===== config.mk =====
export PLATFORM = ihp-sg13g2
export DESIGN_NAME = ramb16_s2_arb
export DESIGN_NICKNAME = d
export VERILOG_FILES = /design/src/rtl/ramb16_s2_arb.sv
export SDC_FILE = /design/constraint.sdc
export NUM_CORES = 1
export LEC_CHECK = 0
export BUFFER_PORTS_ARGS = -buffer_cell sg13g2_buf_2
export CAP_MARGIN = 20
export CORE_ASPECT_RATIO = 0.9
export CORE_MARGIN = 24
export CORE_UTILIZATION = 45
export CTS_BUF_LIST = sg13g2_buf_8
export DETAILED_ROUTE_END_ITERATION = 7
export PLACE_DENSITY = 0.74
export REMOVE_ABC_BUFFERS = 1
export SLEW_MARGIN = 20
export SYNTH_ARGS = -nofsm -noshare
export SYNTH_HDL_FRONTEND = slang
export SYNTH_SLANG_ARGS = --single-unit

===== constraint.sdc =====
create_clock -name CLK -period 1.2 [get_ports CLK]
set_clock_uncertainty 0.1 [all_clocks]
set_input_delay 0.12 -clock CLK [delete_from_list [all_inputs] [get_ports CLK]]
set_output_delay 0.12 -clock CLK [all_outputs]
set_load 0.01 [all_outputs]

===== src/rtl/ramb16_s2_arb.sv =====
// Two-requester round-robin front end for an 8K x 2 block RAM, with an optional
// clear engine that fills the whole array after reset before serving anyone.
module ramb16_s2_arb #(
    parameter bit         CLEAR_ON_RESET = 1'b1,
    parameter logic [1:0] CLR_VAL        = 2'h0
) (
    input  logic        CLK,
    input  logic        RST,
    input  logic        REQ0,
    input  logic        REQ1,
    input  logic        WE0,
    input  logic        WE1,
    input  logic [12:0] ADDR0,
    input  logic [12:0] ADDR1,
    input  logic [1:0]  DI0,
    input  logic [1:0]  DI1,
    output logic        GNT0,
    output logic        GNT1,
    output logic        RVLD0,
    output logic        RVLD1,
    output logic [1:0]  DO0,
    output logic [1:0]  DO1,
    output logic        BUSY,
    output logic        RAM_EN,
    output logic        RAM_WE,
    output logic        RAM_SSR,
    output logic [12:0] RAM_ADDR,
    output logic [1:0]  RAM_DI,
    input  logic [1:0]  RAM_DO
);

    typedef enum logic {
        S_CLEAR,
        S_RUN
    } state_t;

    state_t      state_q, state_d;
    logic [12:0] clr_cnt_q, clr_cnt_d;
    logic        ptr_q, ptr_d;
    logic        rvld0_q, rvld0_d;
    logic        rvld1_q, rvld1_d;
    logic [1:0]  do0_q, do0_d;
    logic [1:0]  do1_q, do1_d;

    // State register
    always_ff @(posedge CLK) begin
        if (RST) begin
            state_q   <= CLEAR_ON_RESET ? S_CLEAR : S_RUN;
            clr_cnt_q <= '0;
            ptr_q     <= 1'b0;
            rvld0_q   <= 1'b0;
            rvld1_q   <= 1'b0;
            do0_q     <= '0;
            do1_q     <= '0;
        end else begin
            state_q   <= state_d;
            clr_cnt_q <= clr_cnt_d;
            ptr_q     <= ptr_d;
            rvld0_q   <= rvld0_d;
            rvld1_q   <= rvld1_d;
            do0_q     <= do0_d;
            do1_q     <= do1_d;
        end
    end

    // Next-state logic
    always_comb begin
        state_d   = state_q;
        clr_cnt_d = clr_cnt_q;
        ptr_d     = ptr_q;
        rvld0_d   = GNT0 & ~WE0;
        rvld1_d   = GNT1 & ~WE1;
        do0_d     = RVLD0 ? RAM_DO : do0_q;
        do1_d     = RVLD1 ? RAM_DO : do1_q;

        if (state_q == S_CLEAR) begin
            clr_cnt_d = clr_cnt_q + 13'd1;
            if (clr_cnt_q == '1) begin
                state_d = S_RUN;
            end
        end

        // Pointer always moves to the requester that lost (or was absent)
        if (GNT0) begin
            ptr_d = 1'b1;
        end else if (GNT1) begin
            ptr_d = 1'b0;
        end
    end

    // Output logic; the reset cycle issues no grant, no RAM access and no read-valid
    always_comb begin
        GNT0     = 1'b0;
        GNT1     = 1'b0;
        RAM_EN   = 1'b0;
        RAM_WE   = 1'b0;
        RAM_SSR  = 1'b0;
        RAM_ADDR = '0;
        RAM_DI   = '0;
        BUSY     = (state_q == S_CLEAR);

        if (!RST) begin
            if (state_q == S_CLEAR) begin
                RAM_EN   = 1'b1;
                RAM_WE   = 1'b1;
                RAM_ADDR = clr_cnt_q;
                RAM_DI   = CLR_VAL;
            end else if (REQ0 && (!REQ1 || !ptr_q)) begin
                GNT0     = 1'b1;
                RAM_EN   = 1'b1;
                RAM_WE   = WE0;
                RAM_ADDR = ADDR0;
                RAM_DI   = DI0;
            end else if (REQ1) begin
                GNT1     = 1'b1;
                RAM_EN   = 1'b1;
                RAM_WE   = WE1;
                RAM_ADDR = ADDR1;
                RAM_DI   = DI1;
            end
        end

        RVLD0 = rvld0_q & ~RST;
        RVLD1 = rvld1_q & ~RST;
        DO0   = RVLD0 ? RAM_DO : do0_q;
        DO1   = RVLD1 ? RAM_DO : do1_q;
    end

endmodule


Yosys cells after proc, flatten, opt, wreduce, memory -nomap -nowiden
Index checks and enable logic that the tools add are counted.
{"block": "word_totals", "elab_cells": 50, "in_bits": 38, "out_inout_bits": 27, "reg_bits": 21}
{"block": "op_classes", "n_addsub": 1, "n_mux": 28, "reduce_logical": 5, "n_bitwise": 8, "eq_ne": 1}
{"op": "$mux 13", "n": 4}
{"op": "$mux 1", "n": 18}
{"op": "$add 13x1->13 const B", "n": 1}
{"op": "$eq 13x13->1 const B", "n": 1}
{"op": "$mux 2", "n": 6}
{"op": "$and 1x1->1", "n": 4}
{"op": "$not 1->1", "n": 4}
{"op": "$logic_not 1->1", "n": 2}
{"op": "$reduce_bool 2->1", "n": 1}
{"op": "$logic_and 1x1->1", "n": 1}
{"op": "$logic_or 1x1->1", "n": 1}

Longest topological paths before layout
Gate-level depths: netlist of the first run.
{"block": "depth", "word_depth": 8, "ltp_mapped": 6}

Worst setup path after synthesis of the first run
OpenSTA, ideal clock, no wires.
{"block": "synth_timing", "path_type": "register to register", "from": "register clr_cnt_q[1]", "to": "register clr_cnt_q[12]", "path_buffers": 1, "setup_time_ps": 124, "stages_incl_launch_ff": 6, "required_time_ps": 976, "arrival_time_ps": 776, "path_slack_ps": 200, "cell_sequence": "dfrbpq_1 > nand4_1 > buf_4 > nor4_1 > xnor2_1 > nor2_1"}
{"block": "synth_between", "elab_chain_cells": 1}
{"element": "from (decl)", "line_no": "38", "rtl": "logic [12:0] clr_cnt_q, clr_cnt_d;"}
{"element": "from (signal assigned)", "line_no": "57", "rtl": "clr_cnt_q <= clr_cnt_d;"}
{"element": "$add 13x1->13", "line_no": "77", "rtl": "clr_cnt_d = clr_cnt_q + 13'd1;"}
No other way between the ends.
A chain may end at the register's enable or synchronous reset.

Final worst setup path of the first run
{"block": "layout_timing", "from": "input port WE1", "to": "output port RAM_WE"}
{"block": "layout_between", "elab_chain_cells": 4}
{"element": "from (decl)", "line_no": "12", "rtl": "input logic WE1,"}
{"element": "$mux 1", "line_no": "114", "rtl": "end else if (REQ1) begin"}
{"element": "$mux 1", "line_no": "108", "rtl": "end else if (REQ0 && (!REQ1 || !ptr_q)) begin"}
{"element": "$mux 1", "line_no": "103", "rtl": "if (state_q == S_CLEAR) begin"}
{"element": "$mux 1", "line_no": "102", "rtl": "if (!RST) begin"}
{"element": "to (decl)", "line_no": "25", "rtl": "output logic RAM_WE,"}
No other way between the ends.

==> results, run 1 <==
- The type of destination of the critical path is an output pin.
- For this run, the register share of the synthesized area comes to 0.3971.
- The startpoint type of the worst setup path is a primary input.
- Once placement finished, the instance area stood at approximately 3400 um2.
- The min-delay analysis places its worst path in the category in -> reg.
- The total non-filler cell area in the finished layout is ~3600 um2.
- The share of final-layout standard cells stronger than drive strength 1 is 0.2838.
- The number of clock buffers added by TritonCTS is 5.
- The effective utilization at floorplan is 0.4779.
- Before antenna repair, the detailed router went through 4 iterations.
- The number of hold violations in the final report is 0.
- The number of pins with negative max-slew slack in the final report is 0.
- The overall power after layout is 1.614 mW.
- The number of warnings issued by yosys is 1.
- After detailed routing, the average wire length per cell comes to 22.65 um.
- Ranked by total cell area, the synthesized netlist is headed by dfrbpq_1 (40%), a21oi_1 (15%), nand2_1 (5.9%).
- The synthesized area per cell is ~14 um2.
- The final layout contains 333 nets.
- The worst supply voltage drop on vdd is ~4.4 mV.
- In this run the clock root is driven by a buf_8.
- The endpoint identified for the worst register-to-register timing path is clr_cnt_q[7].
- The worst setup path category is in -> out.
- The number of max-cap violations is 0.
- The core region is ~5400 um2.
- TritonCTS built the clock tree.
- The most used flip-flop cell after synthesis is dfrbpq_1.
- The number of library cell types mapped by synthesis is 26.
- The count of port buffers added during placement is between 60 and 70.
- The share of synthesized area in the top cell type comes to 0.3971.
- For this run, design rule violations remaining after detail routing come to 0.
- The sum of overflow across all layers after global routing is 0.
- The critical path ends at RAM_WE.
- The relative max-transition margin is 0.9286.
- The synthesized design spends more area on one cell type than any other, namely dfrbpq_1.
- In this run the worst path has a maximum fanout of 2.
- The tightest hold path in the finished design has a slack of between 0.05 and 0.06 ns.
- The maximum operating frequency is roughly 850 MHz.
- The later pin in the worst-skew pair is clocked with a latency of roughly 0.14 ns.
- The count of clock tree sinks is 21.
- Setup repair after global routing could not meet its margin everywhere.
- In this run the horizontal extent of the chip is ~130 um.
- The leakage power total is ~130 nW.
- The chip height is 120.0 um.
- The number of well taps is 0.
- The run finished with clean final reports.
- For the worst flop-to-flop path, the logic depth is 6.
- The library cell used most frequently in the layout, excluding fill and tap cells, is buf_2.
- The startpoint of the tightest hold check path is RST.
- At the end of the flow the core is filled with cells to 0.6630.
- In this run the count of I/O pins placed on the die edge is 65.
- In the layout the commonest cells are buf_2 (69), a21oi_1 (41), buf_1 (23), tiehi (21), dfrbpq_1 (20).
- The data required time of the critical path is between 0.9 and 1 ns.
- The final layout contains routed wiring with a total length of around 6.7 mm.
- The count of nets left with antenna violations once routing finished came out at 0.
- The power per cell area is between 400 and 500 nW/um2.
- The number of vias per cell after detailed routing is slightly above 5.
- The number of storage elements in the synthesis netlist is 21.
- Synthesis produced a netlist whose cell count is ~190.
- The wire length of the first global-routing pass is between 10 and 15 mm.
- After clock tree synthesis, the clock-pin slew on the worst setup and hold paths is 0.03 ns.
- The worst path needs ~1.2 ns of the cycle, external delays included.
- In this run the cell area of the synthesized design comes to 2591 um2.
- The full die area is approximately 15,000 um2.
- The total number of H-tree levels is 2.
- The via count of the first global-routing pass is 1,525.
- The count of antenna diodes in the layout is 0.
- The overall fraction of global-route tracks in use is 0.06037.
- Counting along the longest clock path gives a buffer depth of 2.
- At the worst endpoint, the arrival time is ~0.95 ns.
- The number of rows in the core area is 18.
- In the finished design, the share of the clock period the worst path needs comes to 0.9747.
- Compared with the post-synthesis result, the final layout area differs by 38.73%.
- The max-fanout violation count came to 0.
- For the pin with the worst max-slew slack, the measured transition is approximately 0.18 ns.
- Summed over all nets, the half-perimeter wirelength after detailed placement is about 5.6 mm.
- The largest net degree at the start of global routing is 9.
- Setup violations remaining at the end of the flow were counted as 0.
- The origin of the critical flop-to-flop path is clr_cnt_q[4].
- After routing, the total negative slack on setup checks comes to 0 ns.
- The total number of vias is around 1,500.
- For this block, the initial DRC count from the detailed router was 86.
- The number of antenna violations at the first check in global routing was 0.
- The most critical setup path has its startpoint at WE1.
- The final RePlAce weighted congestion is roughly 0.54.
- The slack of the worst reg-to-reg path is roughly 0.13 ns.
-- cells in the mapped netlist (3+ instances only) --
master    count
o21ai_1      13
a21oi_1      42
nor3_1        5
xnor2_1       9
nand2b_1      6
nand3_1       4
buf_1         9
xor2_1        3
mux2_1        4
dfrbpq_1     21
nor4_1        4
buf_2         5
nand2_1      21
nor2b_1       5
a22oi_1       4
inv_1         6
nor2_1       16
-- routing by layer --
metal,global-route usage,wire length (um)
Metal4,0,55
Metal2,0.1485,3569
Metal5,0,4
Metal3,0.09858,3075
-- layout make-up --
class,instances,area (um2)
Clock buffer,5,117.9
Clock inverter,3,16.33
Fill cell,301,1827
Inverter,6,32.66
Multi-Input combinational cell,145,1412
Sequential cell,21,1031
Tie cell,22,159.7
Timing Repair Buffer,94,825.6
-- what timing repair did --
item,4_1_cts,5_1_grt
pin swaps,1,3
gates resized for setup,6,7
setup buffers,0,2
hold endpoints to repair,2,0
setup endpoints to repair,7,16
hold buffers,2,0
-- kinds of logic (layout without fill, tap and decap cells) --
| kind of cell | count (synthesis) | after routing | synth area share |
|---|---|---|---|
| AOI/OAI and AO/OA | 59 | 59 | 0.2093 |
| xor gates and xnor gates | 12 | 12 | 0.06723 |
| buffers and inverters | 21 | 108 | 0.06093 |
| DFF | 21 | 21 | 0.3971 |
| muxes | 4 | 4 | 0.02801 |
| other | 2 | 22 | 0.005603 |
| and+or+nand+nor | 70 | 70 | 0.2318 |
-- through the flow --
stage,worst slack (ns),cells
after floorplan,0.01120,194
final,0.03031,296
after CTS,0.005538,294
after global placement,0.1294,284
after global routing,-0.03624,296
after detailed placement,0.08925,284
-- registers in the layout (all words and copies together) (netlist names) --
signal	count
clr_cnt_q	13
do0_q	2
do1_q	2
ptr_q	1
rvld0_q	1
rvld1_q	1
state_q	1
-- power breakdown --
part	internal, mW	total [mW]	switching [mW]
Combinational	0.0637	0.140	0.0767
Sequential	0.958	0.961	0.00337
Clock	0.315	0.512	0.197
-- worst max-delay path, cell delays in order --
cell	delay [ns]
dlygate4sd3_1	0.35
buf_2	0.08
nand2_1	0.07
a21oi_1	0.09
a21oi_1	0.06
a21oi_2	0.08
buf_2	0.10
-- worst min-delay path by stage --
stage	end	slack (ns)	cells after the start
after global placement	rvld1_q	0.14	2
after floorplan	do0_q[0]	0.07	1
after CTS	do1_q[1]	0.07	2
final	do1_q[1]	0.06	2
after global routing	do1_q[1]	0.08	2
after detailed placement	rvld1_q	0.14	2
Power figures use the tool's default switching activity.
==> run 2: changes to the inputs <==
ABC_AREA = 1   (was unset)
CORE_MARGIN = 20   (was 24)
PLACE_DENSITY = 0.75   (was 0.74)
==> results, run 2 <==
- The xor and xnor fraction of the mapped netlist area is 0 (-0.06723).
- The horizontal die dimension is 118.2 um (-7.6%).
- The total negative slack was 0 ns (unchanged).
- The synthesized instance count is 195 (+3.2%).
- The library cells used most frequently in the layout, excluding fill and tap cells, are buf_2 (67), nand2_1 (45), inv_1 (21), a21oi_1 (21), tiehi (21).
- The synthesized area per cell is 12.70 um2 (-7.4%).
- The number of well taps is 0 (unchanged).
- The maximum operating frequency came to 870.2 MHz (+1.8%).
- The count of fill cells added during filler insertion is 271 (-10%).
- The full die area is 13,050 um2 (-15%).
- Traced cell by cell, the critical path runs through a21oi_2 > nor2b_2 > buf_8 > nand2_2 > a22oi_1 > buf_2.
- The flow ran to the end, and the final reports show no timing, DRC or antenna violations.
- The share of final-layout standard cells stronger than drive strength 1 is 0.3555 (+0.07170).
- The post-synthesis to final-layout area growth is 42.05%.
- TritonCTS built the clock tree.
- The first-pass detailed-route iteration total is 4 (unchanged).
- The post-route core utilization is 0.7041 (+0.04108).
- The number of endpoints failing setup at the final stage came to 0 (unchanged).
- The HPWL after detailed placement is 5.135 mm (-8.3%).
- The data required time of the critical path is 0.98 ns (about the same).
- The relative max-transition margin is 0.9163 (-0.01233).
- The count of clock tree sinks is 21 (unchanged).
- The worst setup path is captured at an output pin.
- The largest fanout on the critical path is 8 (+6).
- The effective utilization at floorplan came to 0.4956 (+0.01773).
- The total number of H-tree levels is 2 (unchanged).
- The simple-gate area share of the yosys netlist came to 0.3385 (+0.1067).
- The critical path buffer and inverter count is 2 (-1).
- The I/O pin total is 65 (unchanged).
- The number of storage elements in the synthesis netlist is 21 (unchanged).
- The register with the most flip-flops is clr_cnt_q.
- In the final layout, the registers with the most flip-flops are clr_cnt_q (13), do0_q (2), do1_q (2).
- The antenna violation net count after detailed routing was 0 (unchanged).
- The count of port buffers added during placement is 63 (unchanged).
- The final RePlAce weighted congestion is 0.5230 (-4.0%).
- The power per cell area is 452.1 nW/um2 (+0.72%).
- The number of hold violations in the final report is 0 (unchanged).
- The sum of overflow across all layers after global routing is 0 (unchanged).
- The overall fraction of global-route tracks in use is 0.06827 (+0.007902).
- The most common library cell in the layout ignoring fill and taps is buf_2.
- The number of pins with negative max-slew slack in the final report is 0 (unchanged).
- The share of the clock period used by the worst path after layout is 0.9576 (-0.01714).
- The count of routing violations after the opening detailed-route iteration is 74 (-14%).
- The data arrival time of the worst path is 0.93 ns (-0.02 ns).
- The chip height is 110.4 um (-8.0%).
- The area inside the core boundary is 4997 um2 (-7.8%).
- The startpoint type of the worst setup path is a flip-flop.
- The number of max-cap violations is 0 (unchanged).
- The number of vias per cell after detailed routing is 4.987 (-3.1%).
- The highest cell delay on the worst timing path came to 0.19 ns (-0.16 ns).
- The count of antenna diodes in the layout was 0 (unchanged).
- The time the final worst path needs with I/O delays and setup is 1.149 ns (-0.02057 ns).
- The total wire length is 6.285 mm (-6.3%).
- nand2_1 is the most common cell in the netlist.
- The number of antenna violations at the first check in global routing is 0 (unchanged).
- The detailed-route DRC error count came to 0 (unchanged).
- Summed over all instances, the cell type with the most area after synthesis is dfrbpq_1.
- By count the netlist is led by nand2_1 (54), a21oi_1 (23), dfrbpq_1 (21).
- The wire length of the first global-routing pass is 9.741 mm (-3.9%).
- The share of cell area taken by muxes after synthesis was 0 (-0.02801).
- The number of flip-flops under the largest register name came to 13 (unchanged).
- The portion of synthesized cell area occupied by the leading cell type is 0.4155 (+0.01837).
- The non-filler instance count after layout came to 301 (+1.7%).
- Grouping stages by cell kind, the critical path spends the most delay in buffers and inverters.
- The total standard cell area after synthesis is 2477 um2 (-4.4%).
- The pin slew with the least headroom to its limit is 0.2098 ns (+0.03093 ns).
- The deepest clock path buffer count was 2 (unchanged).
- The clock latency reported for the late side of the worst-skew pair is 0.14 ns (about the same).
- The placed instance count is 285 (+0.35%).
- The clock-pin slew on the worst setup and hold paths is 0.03 ns (about the same).
- The largest net degree at the start of global routing was 9 (unchanged).
- The max-fanout violation count is 0 (unchanged).
- The number of library cell types mapped by synthesis is 22 (-15%).
- The compound-gate portion of the synthesized area is 0.1640 (-0.04538).
- The buffer cell driving the clock tree root is buf_8.
- Setup repair after global routing could not meet its margin everywhere.
- The net count of the finished layout is 338 (+1.5%).
- The register area share after synthesis was 0.4155 (+0.01837).
- The leakage power total was 108.3 nW (-17%).
- The tightest min-delay check is of the in -> reg type.
- The cell type of the slowest stage on the worst timing path is dfrbpq_2.
- The worst supply voltage drop on vdd is 11.72 mV (+160%).
- The detail-routed net length per standard cell came to 20.88 um (-7.8%).
- In the synthesized netlist the dominant register cell turns out to be dfrbpq_1.
- The worst setup path category is reg -> out.
- By area the synthesized netlist is led by dfrbpq_1 (42%), nand2_1 (16%), a21oi_1 (8.4%).
- The total number of vias is 1,501 (-1.5%).
- The number of rows in the core area is 17 (-1).
- The number of buffers inserted during clock tree synthesis is 5 (unchanged).
- The largest family of logic cells by synthesized area is simple AND/OR/NAND/NOR gates.
- The via count of the first global-routing pass is 1,509 (-1.0%).
- The number of warnings issued by yosys was 1 (unchanged).
## run 2: cell types whose count changed in the layout (fill, tap and decap cells not counted), moves of 3 or more
cell / previous run / this run
a21oi_1: 41 / 21
a22oi_1: 4 / 11
buf_1: 23 / 16
inv_1: 9 / 21
mux2_1: 4 / 0
nand2_1: 19 / 45
nand2_2: 2 / 14
nand2b_1: 5 / 0
nor2_2: 0 / 5
nor3_1: 5 / 8
nor4_1: 4 / 0
o21ai_1: 13 / 7
xnor2_1: 9 / 0
xor2_1: 3 / 0
## run 2: power by group
part	internal, mW	total, mW	switching (mW)
clock	0.315	0.505	0.191
sequential	0.956	0.960	0.00472
combinational	0.0607	0.125	0.0640
## run 2: layer usage
layer   track usage  routed length, um
Metal2       0.1881               3830
Metal4            0                 65
Metal5            0                  0
Metal3      0.09657               2389
## run 2: cells by family (layout without fill, tap and decap cells)
group	after synthesis	in the layout
flip-flops	21	21
AND/OR/NAND/NOR	101	101
AO/OA/AOI/OAI	42	42
other	2	22
buffers and inverters	29	115
## run 2: per-stage QoR
step / cell area [um2] / power (mW) / worst slack [ns] / hold WS (ns)
2_1_floorplan: 2556 / 1.006 / 0.1074 / 0.07272
3_3_place_gp: 3255 / 1.077 / 0.1617 / 0.1478
3_5_place_dp: 3255 / 1.079 / 0.09089 / 0.1484
4_1_cts: 3449 / 1.589 / 0.001742 / 0.03569
5_1_grt: 3518 / 1.637 / -0.02314 / 0.04208
6_report: 3518 / 1.591 / 0.05087 / 0.03853
## run 2: final cells by class
type | instances | area [um2] | area share
multi-input combinational | 143 | 1288 | 0.3662
sequential | 21 | 1032 | 0.2934
timing repair buffer | 86 | 780.2 | 0.2218
tie | 22 | 159.7 | 0.04538
inverter | 21 | 123.4 | 0.03507
clock buffer | 5 | 117.9 | 0.03352
clock inverter | 3 | 16.33 | 0.004642
## run 2: path summary, 6_finish.rpt
kind           startpoint             to  slack (ns)  depth (start not counted)
max                 ptr_q    RAM_ADDR[8]        0.05                          6
min                   RST          ptr_q        0.04                          2
max reg2reg  clr_cnt_q[5]  clr_cnt_q[12]        0.17                          7
min reg2reg      do0_q[1]       do0_q[1]        0.21                          2
## run 2: what timing repair did
item	in CTS	in global routing
hold buffers	2	0
hold endpoints to repair	2	0
setup endpoints to repair	12	16
gates resized for setup	1	14
pin swaps	0	12
setup buffers	3	3
==> run 3: changes to the inputs <==
RECOVER_POWER = 50   (was unset)
==> results, run 3 (synthesized netlist as in run 2, its figures left out) <==
- The count of routing violations after the opening detailed-route iteration is 80 (+8.1%).
- The internal power is 1.331 mW (about the same).
- STA classifies the critical path startpoint as a flip-flop.
- The number of flip-flops under the largest register name is 13 (unchanged).
- The max-fanout violation count is 0 (unchanged).
- The clock latency reported for the late side of the worst-skew pair is 0.14 ns (about the same).
- The worst supply voltage drop on vdd is 11.78 mV (+0.49%).
- The slowest stage of the critical path is the dfrbpq_2 cell.
- The flow ran to the end, and the final reports show no timing, DRC or antenna violations.
- The count of clock tree sinks was 21 (unchanged).
- The net switching power is 260.0 uW (+0.20%).
- The total number of H-tree levels is 2 (unchanged).
- The number of well taps is 0 (unchanged).
- The clock-pin slew on the worst setup and hold paths is 0.03 ns (about the same).
- The horizontal die dimension is 118.2 um (unchanged).
- The share of final-layout standard cells stronger than drive strength 1 is 0.3455 (-0.009967).
- The number of antenna violations at the first check in global routing is 0 (unchanged).
- The library cell used most frequently in the layout, excluding fill and tap cells, is buf_2.
- The flip-flop and latch area came to 1032 um2 (unchanged).
- The length of routed wiring on Metal2 is 3.854 mm (+0.63%).
- The chip height is 110.4 um (unchanged).
- The largest net degree at the start of global routing is 9 (unchanged).
- The wire length of the first global-routing pass is 9.741 mm (unchanged).
- The Metal4 routed wirelength is 36 um (-45%).
- The Metal3 wire length came to 2.389 mm (unchanged).
- Traced cell by cell, the critical path runs through a21oi_2 > nor2b_2 > buf_8 > nand2_2 > a22oi_1 > buf_2.
- The least setup slack across all paths after layout is 0.05094 ns (+0.00007030 ns).
- The number of endpoints failing setup at the final stage is 0 (unchanged).
- The worst setup path is of the reg -> out kind.
- The via count of the first global-routing pass came to 1,509 (unchanged).
- The time the final worst path needs with I/O delays and setup is 1.149 ns (-0.00007030 ns).
- The net switching fraction of the power came to 0.1635 (+0.0003123).
- The count of antenna diodes in the layout was 0 (unchanged).
- The data arrival time of the worst path is 0.93 ns (about the same).
- The first-pass detailed-route iteration total came to 4 (unchanged).
- The net count of the finished layout is 338 (unchanged).
- The number of pins with negative max-slew slack in the final report is 0 (unchanged).
- The area inside the core boundary is 4997 um2 (unchanged).
- The effective utilization at floorplan is 0.4956 (unchanged).
- The number of rows in the core area came to 17 (unchanged).
- The sum of overflow across all layers after global routing is 0 (unchanged).
- Setup repair after global routing could not meet its margin everywhere.
- The share of the clock period used by the worst path after layout is 0.9575 (about the same).
- The maximum operating frequency is 870.3 MHz (about the same).
- The pin slew with the least headroom to its limit came to 0.2097 ns (-0.00009775 ns).
- The power per cell area is 453.1 nW/um2 (+0.21%).
- The detail-routed net length per standard cell was 20.86 um (about the same).
- The largest registers in the layout are clr_cnt_q (13), do0_q (2), do1_q (2).
- The final hold slack is 0.03828 ns (-0.0002497 ns).
- The number of vias per cell after detailed routing is 4.983 (about the same).
- The leakage power total is 108.5 nW (+0.16%).
- The largest fanout on the critical path was 8 (unchanged).
- The deepest clock path buffer count is 2 (unchanged).
- The number of max-cap violations was 0 (unchanged).
- The type of destination of the critical path is an output pin.
- From synthesis to final layout, the design area changed by 41.76%.
- The buffer cell driving the clock tree root is buf_8.
- In the layout the commonest cells are buf_2 (65), nand2_1 (45), inv_1 (21), a21oi_1 (21), tiehi (21).
- The worst setup timing slack at the placement stage came to 0.09089 ns (unchanged).
- The highest cell delay on the worst timing path is 0.19 ns (about the same).
- The portion of total power attributed to the clock network is 0.318 (about the same).
- The count of port buffers added during placement is 63 (unchanged).
- The type of the tightest min-delay check is in -> reg.
- The full die area came to 13,050 um2 (unchanged).
- The overall fraction of global-route tracks in use was 0.06827 (unchanged).
- The detailed-route DRC error count came to 0 (unchanged).
- The HPWL after detailed placement is 5.135 mm (unchanged).
- The register share of total power came to 0.604 (about the same).
- The number of buffers inserted during clock tree synthesis came to 5 (unchanged).
- The count of fill cells added during filler insertion is 272 (+0.37%).
- The final RePlAce weighted congestion came to 0.5230 (unchanged).
- The register with the most flip-flops is clr_cnt_q.
- The area of the multi-input gates was 1285 um2 (-0.28%).
- The total wire length is 6.280 mm (about the same).
- The TritonCTS clock tree is done.
- The relative max-transition margin came to 0.9164 (about the same).
- The antenna violation net count after detailed routing is 0 (unchanged).
- The I/O pin total was 65 (unchanged).
- The number of hold violations in the final report was 0 (unchanged).
- The combinational power share was 0.078 (about the same).
- The total number of vias is 1,500 (-0.067%).
- The data required time of the critical path is 0.98 ns (about the same).
==> run 3: cell types whose count changed in the layout (fill, tap and decap cells not counted) <==
cell    previous run  this run
nor2_1            18        19
buf_2             67        65
nor2_2             5         4
buf_1             16        18
==> run 3: critical path: cells and delay by family, from the launching register on <==
| family | cells | cell delay (ns) |
|---|---|---|
| AO/OA/AOI/OAI | 2 | 0.17 |
| buffers and inverters | 2 | 0.24 |
| flip-flops | 1 | 0.19 |
| AND/OR/NAND/NOR | 2 | 0.19 |
==> run 3: metrics by stage <==
| stage | setup TNS [ns] | instance area [um2] | util | instances | power, mW |
|---|---|---|---|---|---|
| after global placement | 0 | 3255 | 0.6514 | 285 | 1.077 |
| after detailed placement | 0 | 3255 | 0.6514 | 285 | 1.079 |
| after floorplan | 0 | 2556 | - | 207 | 1.006 |
| final | 0 | 3511 | 0.7026 | 301 | 1.591 |
| after global routing | -0.1864 | 3511 | 0.7026 | 301 | 1.637 |
| after CTS | 0 | 3449 | 0.6903 | 298 | 1.589 |
==> run 3: area by class of cell <==
cell class	count	area share
sequential	21	0.2941
inverter	21	0.03514
tie	22	0.04548
multi-input combinational	143	0.3659
timing repair buffer	86	0.2212
clock inverter	3	0.004651
clock buffer	5	0.03359
==> run 3: path summary, 6_finish.rpt <==
kind,start,end,slack [ns],depth (start not counted)
worst max-delay path,ptr_q,RAM_ADDR[8],0.05,6
worst min-delay path,RST,ptr_q,0.04,2
worst max register to register,state_q,clr_cnt_q[8],0.14,7
worst min register to register,do0_q[1],do0_q[1],0.21,2
==> run 3: power by group through the flow <==
stage / registers (mW) / logic, mW / clock network (mW)
final: 0.960 / 0.124 / 0.506
after global routing: 0.960 / 0.136 / 0.540
after CTS: 0.960 / 0.117 / 0.512
after detailed placement: 0.968 / 0.110 / 0
after global placement: 0.968 / 0.109 / 0
after floorplan: 0.967 / 0.0389 / 0
==> run 3: metal layers <==
layer | vias up | share of wire | track usage
Metal5 | - | 0 | 0
Metal3 | 13 | 0.38 | 0.09657
Metal2 | 654 | 0.61 | 0.1881
Metal4 | 0 | 0.0057 | 0
Metal1 | 833 | - | -
==> run 3: repair_timing <==
item	CTS	global route
setup endpoints to repair	12	16
pin swaps	0	12
hold buffers	2	0
hold endpoints to repair	2	0
setup buffers	3	3
gates resized for setup	1	14
